## src/rtl/cdb_arbiter_pkg.sv

```systemverilog
// Shared LC-3b CDB types, requester count and a small request-count helper.
package cdb_arbiter_pkg;

  localparam int NUM_RS_UNITS = 4;
  localparam int NUM_CDB_REQ  = NUM_RS_UNITS + 1;
  localparam int ROB_ADDR_W   = 3;

  typedef logic [ROB_ADDR_W-1:0] lc3b_rob_addr;
  typedef logic [15:0]           lc3b_word;

  typedef struct packed {
    logic         valid;
    lc3b_rob_addr tag;
    lc3b_word     value;
  } cdb_t;

  // True when two or more bits are set (clearing the lowest set bit leaves something).
  function automatic logic multi_req(input logic [7:0] r);
    return (r & (r - 8'd1)) != 8'd0;
  endfunction

endpackage

```

## src/rtl/cdb_arbiter_rr_picker.sv

```systemverilog
// Combinational round-robin pick: first requester at or after ptr, wrapping modulo N.
module rr_picker #(
  parameter int N     = 5,
  parameter int PTR_W = 3
) (
  input  logic [N-1:0]     req,
  input  logic [PTR_W-1:0] ptr,
  output logic [N-1:0]     gnt,
  output logic [PTR_W-1:0] idx
);

  int               c;
  logic [PTR_W-1:0] ci;
  logic             found;

  // Scan offsets from far to near so the nearest request to ptr is written last and wins.
  always_comb begin
    gnt   = '0;
    idx   = '0;
    found = 1'b0;
    c     = 0;
    ci    = '0;
    for (int k = N - 1; k >= 0; k--) begin
      c = int'(ptr) + k;
      if (c >= N) c = c - N;
      ci = PTR_W'(c);
      if (req[ci]) begin
        idx   = ci;
        found = 1'b1;
      end
    end
    if (found) gnt[idx] = 1'b1;
  end

endmodule

```

## src/rtl/cdb_arbiter.sv

```systemverilog
// Round-robin CDB arbiter: one broadcast per cycle, registered one cycle after grant.
module cdb_arbiter
  import cdb_arbiter_pkg::*;
#(
  parameter int N_REQ  = NUM_CDB_REQ,
  parameter int ROB_W  = $bits(lc3b_rob_addr),
  parameter int DATA_W = $bits(lc3b_word)
) (
  input  logic                    clk,
  input  logic                    rst_n,
  input  logic                    flush,
  input  logic [N_REQ-1:0]        req,
  input  logic [N_REQ*ROB_W-1:0]  req_tag,
  input  logic [N_REQ*DATA_W-1:0] req_value,
  output logic [N_REQ-1:0]        gnt,
  output logic                    cdb_valid,
  output logic [ROB_W-1:0]        cdb_tag,
  output logic [DATA_W-1:0]       cdb_value,
  output logic [15:0]             conflict_cnt
);

  localparam int PTR_W = (N_REQ > 1) ? $clog2(N_REQ) : 1;

  logic [PTR_W-1:0] rr_ptr;
  logic [PTR_W-1:0] nxt_ptr;
  logic [N_REQ-1:0] pick_gnt;
  logic [PTR_W-1:0] pick_idx;
  logic             grant_any;
  logic             conflict;

  rr_picker #(.N(N_REQ), .PTR_W(PTR_W)) u_picker (
    .req (req),
    .ptr (rr_ptr),
    .gnt (pick_gnt),
    .idx (pick_idx)
  );

  // Flush and reset both silence the grant so no requester frees its slot.
  assign gnt       = (rst_n && !flush) ? pick_gnt : '0;
  assign grant_any = |gnt;
  assign nxt_ptr   = (pick_idx == PTR_W'(N_REQ - 1)) ? '0 : pick_idx + 1'b1;
  assign conflict  = !flush && multi_req(8'(req));

  always_ff @(posedge clk or negedge rst_n) begin
    if (!rst_n) begin
      cdb_valid    <= 1'b0;
      cdb_tag      <= '0;
      cdb_value    <= '0;
      conflict_cnt <= '0;
      rr_ptr       <= '0;
    end else begin
      if (grant_any) begin
        cdb_valid <= 1'b1;
        cdb_tag   <= req_tag[pick_idx*ROB_W +: ROB_W];
        cdb_value <= req_value[pick_idx*DATA_W +: DATA_W];
        rr_ptr    <= nxt_ptr;
      end else begin
        cdb_valid <= 1'b0;
      end
      if (conflict && conflict_cnt != 16'hFFFF) conflict_cnt <= conflict_cnt + 16'd1;
    end
  end

endmodule

```

## config.mk

```make
export PLATFORM = asap7
export DESIGN_NAME = cdb_arbiter
export DESIGN_NICKNAME = d
export VERILOG_FILES = /design/src/rtl/cdb_arbiter_pkg.sv /design/src/rtl/cdb_arbiter_rr_picker.sv /design/src/rtl/cdb_arbiter.sv
export SDC_FILE = /design/constraint.sdc
export NUM_CORES = 1
export LEC_CHECK = 0
export ABC_AREA = 1
export BUFFER_PORTS_ARGS = -buffer_cell BUFx2_ASAP7_75t_R
export CAP_MARGIN = 40
export CORE_ASPECT_RATIO = 0.6
export CORE_UTILIZATION = 54
export CORNER = BC
export DETAILED_ROUTE_END_ITERATION = 8
export PLACE_DENSITY = 0.9
export SYNTH_ARGS = -nofsm -noshare
export SYNTH_HDL_FRONTEND = slang
export SYNTH_SLANG_ARGS = --single-unit
export TNS_END_PERCENT = 5
```

## constraint.sdc

```tcl
# times in ps, capacitances in fF
create_clock -name clk -period 390 [get_ports clk]
set_clock_uncertainty 15 [all_clocks]
set_input_delay 58.5 -clock clk [delete_from_list [all_inputs] [get_ports clk]]
set_output_delay 58.5 -clock clk [all_outputs]
set_load 1 [all_outputs]
```

## asap7_excerpts/config.mk

```make
# From asap7/config.mk (excerpt)
# A value set with ?= is a default, which the design's own settings replace.
export DONT_USE_CELLS          = *x1p*_ASAP7* *xp*_ASAP7*
export DONT_USE_CELLS          += SDF* ICG*
export PLACE_DENSITY ?= 0.60
export MIN_ROUTING_LAYER       ?= M2
export MIN_CLK_ROUTING_LAYER   ?= M4
export MAX_ROUTING_LAYER       ?= M7
```

## asap7_excerpts/tech.lef

```lef
# From asap7/lef/asap7_tech_1x_201209.lef (excerpt)
LAYER M2
  TYPE ROUTING ;
  DIRECTION HORIZONTAL ;
  WIDTH 0.018 ;
  PITCH 0.045 0.036 ;
END M2
LAYER M3
  TYPE ROUTING ;
  DIRECTION VERTICAL ;
  PITCH 0.036 ;
  WIDTH 0.018 ;
END M3
LAYER M4
  TYPE ROUTING ;
  DIRECTION HORIZONTAL ;
  PITCH 0.048 ;
  WIDTH 0.024 ;
END M4
LAYER M5
  TYPE ROUTING ;
  DIRECTION VERTICAL ;
  PITCH 0.048 ;
  WIDTH 0.024 ;
END M5
LAYER M6
  TYPE ROUTING ;
  DIRECTION HORIZONTAL ;
  PITCH 0.064 ;
  WIDTH 0.032 ;
END M6
LAYER M7
  TYPE ROUTING ;
  DIRECTION VERTICAL ;
  PITCH 0.064 ;
  WIDTH 0.032 ;
  TYPE ROUTING ;
  DIRECTION VERTICAL ;
END M7
# From asap7/lef/asap7sc7p5t_28_R_1x_220121a.lef (excerpt)
SITE asap7sc7p5t
  CLASS CORE ;
  SIZE 0.054 BY 0.270 ;
END asap7sc7p5t
```

## asap7_excerpts/setRC.tcl

```tcl
# From asap7/setRC.tcl (excerpt)
# Resistance in kohm and capacitance in fF, per um of wire. Final timing uses extracted values instead.
set_layer_rc -layer M2 -resistance 4.62311E-02 -capacitance 1.84542E-01
set_layer_rc -layer M3 -resistance 3.63251E-02 -capacitance 1.53955E-01
set_layer_rc -layer M4 -resistance 2.03083E-02 -capacitance 1.89434E-01
set_layer_rc -layer M5 -resistance 1.93005E-02 -capacitance 1.71593E-01
set_layer_rc -layer M6 -resistance 1.18619E-02 -capacitance 1.76146E-01
set_layer_rc -layer M7 -resistance 1.25311E-02 -capacitance 1.47030E-01
set_wire_rc -signal -resistance 3.23151E-02 -capacitance 1.73323E-01
set_wire_rc -clock -resistance 5.13971E-02 -capacitance 1.44549E-01
```

## asap7_excerpts/cells.lib

```liberty
/* An excerpt, not the whole library; the values are those that the flow read. Cells: for some kinds
   of gate, the type with the most total area after synthesis. Some cells of the worst setup path
   after synthesis are included. Some of that path's arcs have their delay table, in full. Of an
   arc's conditions, only those that set its delay on the path are kept. All files have the units
   and conditions of the first. Other cells, attributes and tables are omitted. */
/* asap7/lib/NLDM/asap7sc7p5t_AO_RVT_FF_nldm_211120.lib.gz */
library (asap7sc7p5t_AO_RVT_FF_nldm_211120) {
  delay_model : table_lookup;
  capacitive_load_unit (1,ff);
  leakage_power_unit : "1pW";
  time_unit : "1ps";
  voltage_unit : "1V";
  input_threshold_pct_fall : 50;
  input_threshold_pct_rise : 50;
  nom_temperature : 0;
  nom_voltage : 0.77;
  output_threshold_pct_fall : 50;
  output_threshold_pct_rise : 50;
  slew_lower_threshold_pct_fall : 10;
  slew_lower_threshold_pct_rise : 10;
  slew_upper_threshold_pct_fall : 90;
  slew_upper_threshold_pct_rise : 90;
  operating_conditions (PVT_0P77V_0C) {
    process : 1;
    temperature : 0;
    voltage : 0.77;
  }
  cell (AOI21x1_ASAP7_75t_R) {
    area : 0.11664;
    leakage_power () {
      value : 80.7926;
    }
    pin (Y) {
      direction : output;
      function : "(!A1 * !B) + (!A2 * !B)";
      max_capacitance : 23.04;
    }
    pin (A1) {
      direction : input;
      capacitance : 1.23979;
    }
    pin (A2) {
      direction : input;
      capacitance : 1.08977;
    }
    pin (B) {
      direction : input;
      capacitance : 1.24162;
    }
  }
}
/* asap7/lib/NLDM/asap7sc7p5t_OA_RVT_FF_nldm_211120.lib.gz */
library (asap7sc7p5t_OA_RVT_FF_nldm_211120) {
  lu_table_template (delay_template_7x7_x1) {
    variable_1 : input_net_transition;
    variable_2 : total_output_net_capacitance;
  }
  cell (OAI21x1_ASAP7_75t_R) {
    area : 0.11664;
    leakage_power () {
      value : 91.5746;
    }
    pin (Y) {
      direction : output;
      function : "(!A1 * !A2) + (!B)";
      max_capacitance : 46.08;
      timing () {
        related_pin : "B";
        timing_sense : negative_unate;
        timing_type : combinational;
        when : "(!A1 * A2)";
        cell_rise (delay_template_7x7_x1) {
          index_1 ("5, 10, 20, 40, 80, 160, 320");
          index_2 ("0.72, 1.44, 2.88, 5.76, 11.52, 23.04, 46.08");
          values ( \
            "4.5153, 5.54415, 7.57303, 11.4357, 19.1459, 34.3898, 64.7947", \
            "5.77036, 7.0775, 9.24196, 13.1404, 20.8487, 36.113, 66.6582", \
            "7.50921, 9.28714, 12.1151, 16.6274, 24.3531, 39.5391, 69.91", \
            "9.86958, 12.2873, 16.1448, 22.1334, 31.2917, 46.626, 77.0045", \
            "13.2078, 16.3835, 21.5228, 29.6533, 41.9807, 60.5372, 91.1939", \
            "17.9193, 22.0923, 29.0096, 39.9201, 56.6237, 81.5074, 118.539", \
            "24.5461, 30.0234, 39.1347, 53.7712, 76.0547, 110.118, 159.793" \
          );
        }
      }
    }
    pin (A1) {
      direction : input;
      capacitance : 1.23921;
    }
    pin (A2) {
      direction : input;
      capacitance : 1.07892;
    }
    pin (B) {
      direction : input;
      capacitance : 1.37889;
    }
  }
}
/* asap7/lib/NLDM/asap7sc7p5t_SIMPLE_RVT_FF_nldm_211120.lib.gz */
library (asap7sc7p5t_SIMPLE_RVT_FF_nldm_250407) {
  lu_table_template (delay_template_7x7) {
    variable_1 : input_net_transition;
    variable_2 : total_output_net_capacitance;
  }
  cell (NAND2x1_ASAP7_75t_R) {
    area : 0.08748;
    cell_leakage_power : 73.0228;
    leakage_power () {
      value : 73.0228;
    }
    pin (Y) {
      direction : output;
      function : "(!A) + (!B)";
      max_capacitance : 46.08;
    }
    pin (A) {
      direction : input;
      capacitance : 1.07898;
    }
    pin (B) {
      direction : input;
      capacitance : 1.08055;
    }
  }
  cell (NAND2x2_ASAP7_75t_R) {
    area : 0.1458;
    pin (Y) {
      direction : output;
      function : "(!A) + (!B)";
      max_capacitance : 92.16;
      timing () {
        related_pin : "B";
        timing_sense : negative_unate;
        timing_type : combinational;
        cell_rise (delay_template_7x7) {
          index_1 ("5, 10, 20, 40, 80, 160, 320");
          index_2 ("1.44, 2.88, 5.76, 11.52, 23.04, 46.08, 92.16");
          values ( \
            "6.34255, 8.44249, 12.4331, 20.1678, 35.4578, 65.9191, 126.773", \
            "7.92297, 10.0419, 14.0515, 21.8378, 37.182, 67.673, 128.519", \
            "10.1703, 12.9648, 17.418, 25.23, 40.6147, 71.1516, 132.055", \
            "13.4707, 17.103, 22.9483, 32.1045, 47.5638, 78.1597, 139.102", \
            "18.4065, 23.1983, 30.8732, 42.9056, 61.3501, 92.3147, 153.208", \
            "26.0384, 32.2279, 42.4121, 58.3301, 82.613, 119.963, 181.664", \
            "38.362, 46.5426, 59.8287, 80.7345, 113.105, 162.384, 237.035" \
          );
        }
      }
    }
    pin (A) {
      direction : input;
      capacitance : 2.09909;
    }
    pin (B) {
      direction : input;
      capacitance : 2.22176;
    }
  }
  cell (XOR2x2_ASAP7_75t_R) {
    area : 0.16038;
    pin (Y) {
      direction : output;
      function : "(A * !B) + (!A * B)";
      max_capacitance : 92.16;
      timing () {
        related_pin : "A";
        timing_sense : non_unate;
        timing_type : combinational;
        cell_rise (delay_template_7x7) {
          index_1 ("5, 10, 20, 40, 80, 160, 320");
          index_2 ("1.44, 2.88, 5.76, 11.52, 23.04, 46.08, 92.16");
          values ( \
            "23.4709, 26.0977, 30.5693, 38.6187, 54.0005, 84.4399, 145.205", \
            "24.9618, 27.5928, 32.0635, 40.1134, 55.4939, 85.9426, 146.701", \
            "27.5547, 30.1879, 34.6614, 42.7134, 58.1006, 88.5449, 149.304", \
            "31.3886, 34.001, 38.463, 46.5056, 61.9142, 92.3565, 153.093", \
            "37.0121, 39.6316, 44.0942, 52.1406, 67.5065, 97.9539, 158.701", \
            "45.4209, 48.0438, 52.5235, 60.5976, 75.9754, 106.402, 167.142", \
            "58.165, 60.816, 65.3113, 73.4073, 88.825, 119.302, 180.009" \
          );
        }
      }
    }
    pin (A) {
      direction : input;
      capacitance : 0.995826;
    }
    pin (B) {
      direction : input;
      capacitance : 1.08174;
    }
  }
}
/* asap7/lib/NLDM/asap7sc7p5t_SEQ_RVT_FF_nldm_220123.lib */
library (asap7sc7p5t_SEQ_RVT_FF_nldm_220123) {
  cell (DFFASRHQNx1_ASAP7_75t_R) {
    area : 0.37908;
    leakage_power () {
      value : 190.671;
    }
    pin (QN) {
      direction : output;
      function : "IQN";
      max_capacitance : 46.08;
    }
    pin (CLK) {
      direction : input;
      capacitance : 0.503152;
    }
    pin (D) {
      direction : input;
      capacitance : 0.623429;
    }
    pin (RESETN) {
      direction : input;
      capacitance : 0.802909;
    }
    pin (SETN) {
      direction : input;
      capacitance : 1.16446;
    }
    ff (IQN,IQNN) {
      clear : "!SETN";
      clocked_on : "CLK";
      next_state : "!D";
      preset : "!RESETN";
    }
  }
}
```

Word-level counts from Yosys, hierarchy flattened
Index checks and enable logic that the tools add are counted.
Cells by class
  add/sub/neg operators: 12
  multipliers: 1
  shifts and indexed selects: 2
  equal/unequal tests: 2
  bitwise gates (word level): 1
  reduce and logical (&&, ||, !) cells: 7
  magnitude comparators: 12
  mux-type cells: 31
Operator list (number)
  variable part select 80 x 8 -> 16 bit: 1
  2-to-1 mux 3 bit: 11
  less-than comparator 3 x 4 -> 1 bit (second input constant): 6
  adder 16 x 1 -> 16 bit (second input constant): 1
  >= comparator 4 x 3 -> 1 bit (second input constant): 4
  inequality test 16 bit (second input constant): 1
  binary-select mux 1 bit (select 3 bit): 5
  variable part select 15 x 6 -> 3 bit: 1
  subtractor 3 bit (second input constant): 5
  2-to-1 mux 1 bit: 12
  2-to-1 mux 5 bit: 2
  adder 3 x 2 -> 4 bit (second input constant): 2
  AND 5 x 8 -> 8 bit: 1
  nonzero test 8 bit: 1
  subtractor 5 x 1 -> 6 bit (second input constant): 1
  multiplier 3 x 2 -> 5 bit (second input constant): 1
  OR reduction 5 bit: 1
  adder 3 x 1 -> 4 bit (second input constant): 1
  adder 3 x 3 -> 4 bit (second input constant): 1
  logical AND 1 bit: 4
  adder 3 x 1 -> 3 bit (second input constant): 1
  demux 1 bit (select 3 bit): 1
  == test 3 bit (second input constant): 1
  >= comparator 3 x 1 -> 1 bit (second input constant): 1
  other kinds (2): 2
Storage, ports and cells
  output and inout bits: 41
  logic and storage cells: 73
  flip-flop bits (word level): 39

Depth between registers and ports, before layout
  depth in word-level cells: 18
  gate-level depth with buffers: 18
  mapped depth without buffers: 16

Hierarchy
From an unflattened synthesis, not the netlist that was laid out.
Unflattened totals
  cells, all modules: 479
  area total of the unflattened synthesis: 59.064 um2
By module, submodules not included
  cdb_arbiter: sequential area each 14.784 um2, cells each 344, times used 1, area each 45.650 um2
  rr_picker: sequential area each 0.000 um2, cells each 135, times used 1, area each 13.414 um2

Worst setup path after synthesis
Ideal clock, no wire load.
  path kind: register to output
  start: reg rr_ptr[0]
  end: out gnt[2]
  cell stages (with the launch flop): 15
  path buffers: 2
  arrival time: 266.9 ps
  data required time: 316.5 ps
  setup slack: 49.6 ps
  path through: DFFASRHQNx1 -> BUFx6f -> XOR2x2 -> NAND2x2 -> AOI21x1 -> OA21x2 -> OAI21x1 -> NAND2x2 -> INVx2 -> OAI21x1 -> INVx1 -> AOI21x1 -> BUFx6f -> NOR2x1 -> AND2x2
Between the ends
  word-level cells in the longest chain between the ends: 16
  elaborated cells on any way between the ends: 46
Ends and longest elaborated chain
  start, declared: RTL line cdb_arbiter.sv:24  | logic [PTR_W-1:0] rr_ptr;
  start signal, assigned: RTL line cdb_arbiter.sv:56  | rr_ptr <= nxt_ptr;
  adder 3 x 3 -> 4 bit: RTL line cdb_arbiter_rr_picker.sv:24  | c = int'(ptr) + k;
  >= comparator 4 x 3 -> 1 bit / subtractor 3 bit (equally long branches): RTL line cdb_arbiter_rr_picker.sv:25  | if (c >= N) c = c - N;
  2-to-1 mux 3 bit: RTL line cdb_arbiter_rr_picker.sv:25
  binary-select mux 1 bit (select 3 bit): RTL line cdb_arbiter_rr_picker.sv:27  | if (req[ci]) begin
  2-to-1 mux 1 bit (implied by the code): RTL line cdb_arbiter_rr_picker.sv:27
  2-to-1 mux 3 bit (5 in a row): RTL line cdb_arbiter_rr_picker.sv:27
  less-than comparator 3 x 4 -> 1 bit (implied by the code) / >= comparator 3 x 1 -> 1 bit (equally long branches): RTL line cdb_arbiter_rr_picker.sv:32  | if (found) gnt[idx] = 1'b1;
  logical AND 1 bit (implied by the code): RTL line cdb_arbiter_rr_picker.sv:32
  2-to-1 mux 1 bit (implied by the code): RTL line cdb_arbiter_rr_picker.sv:32
  demux 1 bit (select 3 bit): RTL line cdb_arbiter_rr_picker.sv:32
  2-to-1 mux 5 bit *: RTL line cdb_arbiter_rr_picker.sv:32
  2-to-1 mux 5 bit *: RTL line cdb_arbiter.sv:39  | assign gnt = (rst_n && !flush) ? pick_gnt : '0;
  end, declared: RTL line cdb_arbiter.sv:15  | output logic [N_REQ-1:0] gnt,
Every way passes the cells marked *; elsewhere a longest branch is shown, timed or not. The select of a mux whose other input is x is not followed.

Final worst setup path
  start: reg rr_ptr[2]
  end: out gnt[1]
Same word-level chain as after synthesis.

The excerpt's cells in the synthesized netlist
Instances and area
  DFFASRHQNx1: number 39, total area 14.784 um2
  OAI21x1: number 77, total area 8.981 um2
  NAND2x1: number 92, total area 8.048 um2
  AOI21x1: number 58, total area 6.765 um2
  XOR2x2: number 18, total area 2.887 um2
  NAND2x2: number 15, total area 2.187 um2
  other types (23): number 224, total area 17.656 um2
  total: number 523, total area 61.309 um2

Cell delays on the worst setup path before layout
Ideal clock, no wire load.
Start of the path
  path kind: register to output
  clock arrival at the launching flip-flop: 0.0 ps
Arcs
  DFFASRHQNx1: timing arc CLK->QN, edge in and out rise->fall, input slew 0.0 ps, fanout 1, load capacitance 1.33 fF, cell delay 38.3 ps
  BUFx6f: timing arc A->Y, edge in and out fall->fall, input slew 18.3 ps, fanout 8, load capacitance 8.59 fF, cell delay 18.9 ps
  XOR2x2: timing arc A->Y, edge in and out fall->rise, input slew 11.0 ps, fanout 10, load capacitance 12.38 fF, cell delay 41.5 ps
  NAND2x2: timing arc B->Y, edge in and out rise->fall, input slew 40.6 ps, fanout 5, load capacitance 4.41 fF, cell delay 15.2 ps
  AOI21x1: timing arc A2->Y, edge in and out fall->rise, input slew 20.2 ps, fanout 1, load capacitance 0.64 fF, cell delay 10.3 ps
  OA21x2: timing arc B->Y, edge in and out rise->rise, input slew 13.7 ps, fanout 1, load capacitance 1.08 fF, cell delay 17.2 ps
  OAI21x1: timing arc A2->Y, edge in and out rise->fall, input slew 7.9 ps, fanout 1, load capacitance 2.22 fF, cell delay 9.8 ps
  NAND2x2: timing arc B->Y, edge in and out fall->rise, input slew 18.8 ps, fanout 4, load capacitance 3.61 fF, cell delay 13.7 ps
  INVx2: timing arc A->Y, edge in and out rise->fall, input slew 17.5 ps, fanout 3, load capacitance 3.11 fF, cell delay 9.6 ps
  OAI21x1: timing arc B->Y, edge in and out fall->rise, input slew 11.7 ps, fanout 2, load capacitance 1.92 fF, cell delay 8.2 ps
  INVx1: timing arc A->Y, edge in and out rise->fall, input slew 23.2 ps, fanout 1, load capacitance 1.24 fF, cell delay 9.8 ps
  AOI21x1: timing arc A1->Y, edge in and out fall->rise, input slew 11.8 ps, fanout 5, load capacitance 5.98 fF, cell delay 22.3 ps
  BUFx6f: timing arc A->Y, edge in and out rise->rise, input slew 39.5 ps, fanout 10, load capacitance 10.33 fF, cell delay 22.8 ps
  NOR2x1: timing arc A->Y, edge in and out rise->fall, input slew 14.5 ps, fanout 3, load capacitance 1.64 fF, cell delay 12.0 ps
  AND2x2: timing arc A->Y, edge in and out fall->fall, input slew 14.0 ps, fanout 1, load capacitance 1.00 fF, cell delay 17.1 ps
At the end point
  arrival time: 266.9 ps
  data required time: 316.5 ps
  setup slack: 49.6 ps

==> results_dict.tcl <==
set metrics [dict create \
    cp.required_ps 317 \
    timing.final.crit_share_pct 99.0 \
    wirelength_m2_um 534 \
    synth_simple_gate_area_share_pct 29.4 \
    design.core.area_sq_um 111 \
    r2r_end "cdb_value[14]" \
    wl_m3_um 682 \
    wl_per_cell_um 1.99 \
    cp_data_arrival_time_ps 313 \
    start_util_pct 55.2 \
    path_class "reg -> out" \
    whs_ps 21.1 \
    gp_routability_congestion 0.714 \
    ant_nets 0 \
    num_io_pins 144 \
    cts.clk_slew.worst_paths_ps 18 \
    clock_path_buffers 2 \
    reg2regPathDepth 17 \
    h-tree-depth 2 \
    reg2reg_slack_ps 16 \
    drive_above_1_share_pct 34.2 \
    dp_hpwl_um 1270 \
    synthCells 523 \
    synth_top_cells_by_count "NAND2x1 (92), INVx1 (84), OAI21x1 (77)" \
    grt_pass1_wl_um 2390 \
    status "finished clean" \
    setup_violations 0 \
    synth_comb_area_leader "compound AO/OA/AOI/OAI gates" \
    yosysWarnings 1 \
    cp-end-kind "output pin" \
    synth-xor-area-share_pct 5.52 \
    worstSetupEndpoint "gnt[1]" \
    clk_latency_ps 42 \
    fp.dieH_um 10.3 \
    drv_cap 0 \
    synthArstFlopShare_pct 100 \
    synthesis.area_sq_um 61.3 \
    grt_max_degree 40 \
    period_needed_ps 386 \
    report.final.slew_viol_count 0 \
    seq_area_frac_synth_pct 24.1 \
    hp-class "in -> async" \
    synth_compound_area_share_pct 29.8 \
    drtPass1Iterations 4 \
    dp_worst_setup_slack_ps 22.0 \
    antenna_cells 0 \
    wl_um 1550 \
    r2r_start "rr_ptr[0]" \
    synth.most_common_cell "NAND2x1" \
    grt_pass1_vias 5029 \
    m4WireLength_um 240 \
    synth_cell_types 29 \
    yosysTopAreaCellShare_pct 24.1 \
    synth_adder_area_share_pct 0 \
    ys_ff_latch 39 \
    io_buffer_count 143 \
    syn_to_final_growth_pct 24.8 \
    num_vias 5270 \
    yosys.area.top_type "DFFASRHQNx1" \
    drt_iter0_markers 116 \
    report.final.hold_viol_count 0 \
    die_area_sq_um 162 \
    layout_setup_ws_ps 3.78 \
    avgSynthCellArea_sq_um 0.117 \
    worstMarginPinSlew_ps 110 \
    critPathMaxFanout 8 \
    layout.cells.non_filler 776 \
    via_per_inst 6.79 \
    relSlewSlack_pct 65.7 \
    fmax_ghz 2.59 \
    startpoint_type "register" \
    nets 818 \
    ys.flop_type "DFFASRHQNx1" \
    crit_start "rr_ptr[2]" \
    dpl.cell_count 751 \
    root_buffer "BUFx4" \
    globalRouteTotalUtil_pct 11.8 \
    placementRows 30 \
    cts_tree "built" \
    synth_area_leaders "DFFASRHQNx1 (24%), OAI21x1 (15%), NAND2x1 (13%)" \
    grt_remaining_overflow 0 \
    clkSinkCount 39 \
    rsz0062_at_grt "true" \
    die_w_um 15.8 \
    numCtsBuffers 5 \
    drc 0 \
]
==> critical path: stages (launching register included) <==
cell and delay, ps:
DFFASRHQNx1 51, BUFx3 19, XOR2x2 35, NAND2x2 13
AOI21x1 11, OA21x2 18, OAI21x1 10, NAND2x2 15
INVx2 10, AND3x1 13, AO21x2 23, INVx1 14
AND3x1 20, BUFx2 14
==> placed cells by master, fill, tap and decap left out, drive strengths merged, types with 2 or more instances in the layout <==
cell / Yosys / routed
DFFASRHQN: 39 / 39
XOR2: 19 / 19
XNOR2: 2 / 2
INV: 89 / 90
NOR3: 4 / 4
OAI21: 77 / 77
AOI211: 2 / 2
AOI21: 58 / 58
BUF: 26 / 180
AND2: 10 / 10
AND3: 12 / 12
OA21: 4 / 4
NAND2: 107 / 107
NAND3: 2 / 2
TIEHI: 1 / 39
AO21: 17 / 17
NOR2: 52 / 52
==> metal layers <==
metal	vias up	part of all wire (%)	GRT usage [%]
M3	468	44	21.1
M5	0	5.7	4.39
M1	1978	-	-
M6	0	0	0
M2	2714	35	27.7
M4	110	16	4.93
M7	-	0	0
==> layout make-up <==
class                           count  area (sq um)
Multi-Input combinational cell    368          39.8
Fill cell                         588          34.6
Sequential cell                    39          14.8
Timing Repair Buffer              173          13.5
Inverter                           89          4.04
Tap cell                           60          1.75
Tie cell                           39          1.71
Clock buffer                        7         0.816
Clock inverter                      1        0.0875
==> logic make-up after synthesis <==
logic type / after synthesis
xor gates and xnor gates: 21
DFF: 39
buffers and inverters: 115
AOI/OAI and AO/OA: 160
other: 1
and+or+nand+nor: 187
==> timing repair <==
| action | CTS | global route |
|---|---|---|
| endpoints found under the setup margin | 4 | 4 |
| gates resized for setup | 1 | 9 |
| setup buffers | 4 | 13 |
| pin swaps | 0 | 14 |
| hold buffers | 0 | 0 |
==> state kept, by name, summed over array words and instances (netlist names) <==
name          cells
cdb_valid         1
cdb_value        16
rr_ptr            3
conflict_cnt     16
cdb_tag           3
==> worst min path at each step <==
stage / startpoint / end / slack, ps / cells past startpoint
after floorplan: rst_n / cdb_tag[0] / 27 / 0
after global placement: conflict_cnt[15] / conflict_cnt[15] / 29 / 1
after detailed placement: conflict_cnt[15] / conflict_cnt[15] / 30 / 1
after CTS: req_value[71] / cdb_value[7] / 21 / 5
after global routing: req_value[71] / cdb_value[7] / 20 / 5
final: rst_n / cdb_valid / 21 / 2
==> stage by stage <==
stage          setup TNS [ps]  area [sq um]  util, %
6_report                    0          76.5     68.9
5_1_grt                 -12.2          76.5     68.9
4_1_cts                 -3.90          75.1     67.6
3_5_place_dp                0          73.7     66.4
3_3_place_gp                0          73.7     66.4
2_1_floorplan               0          63.0        -
Power is left out: the tool's default activity adds up to more than one toggle a clock period on the data nets, which glitch-free logic cannot reach.
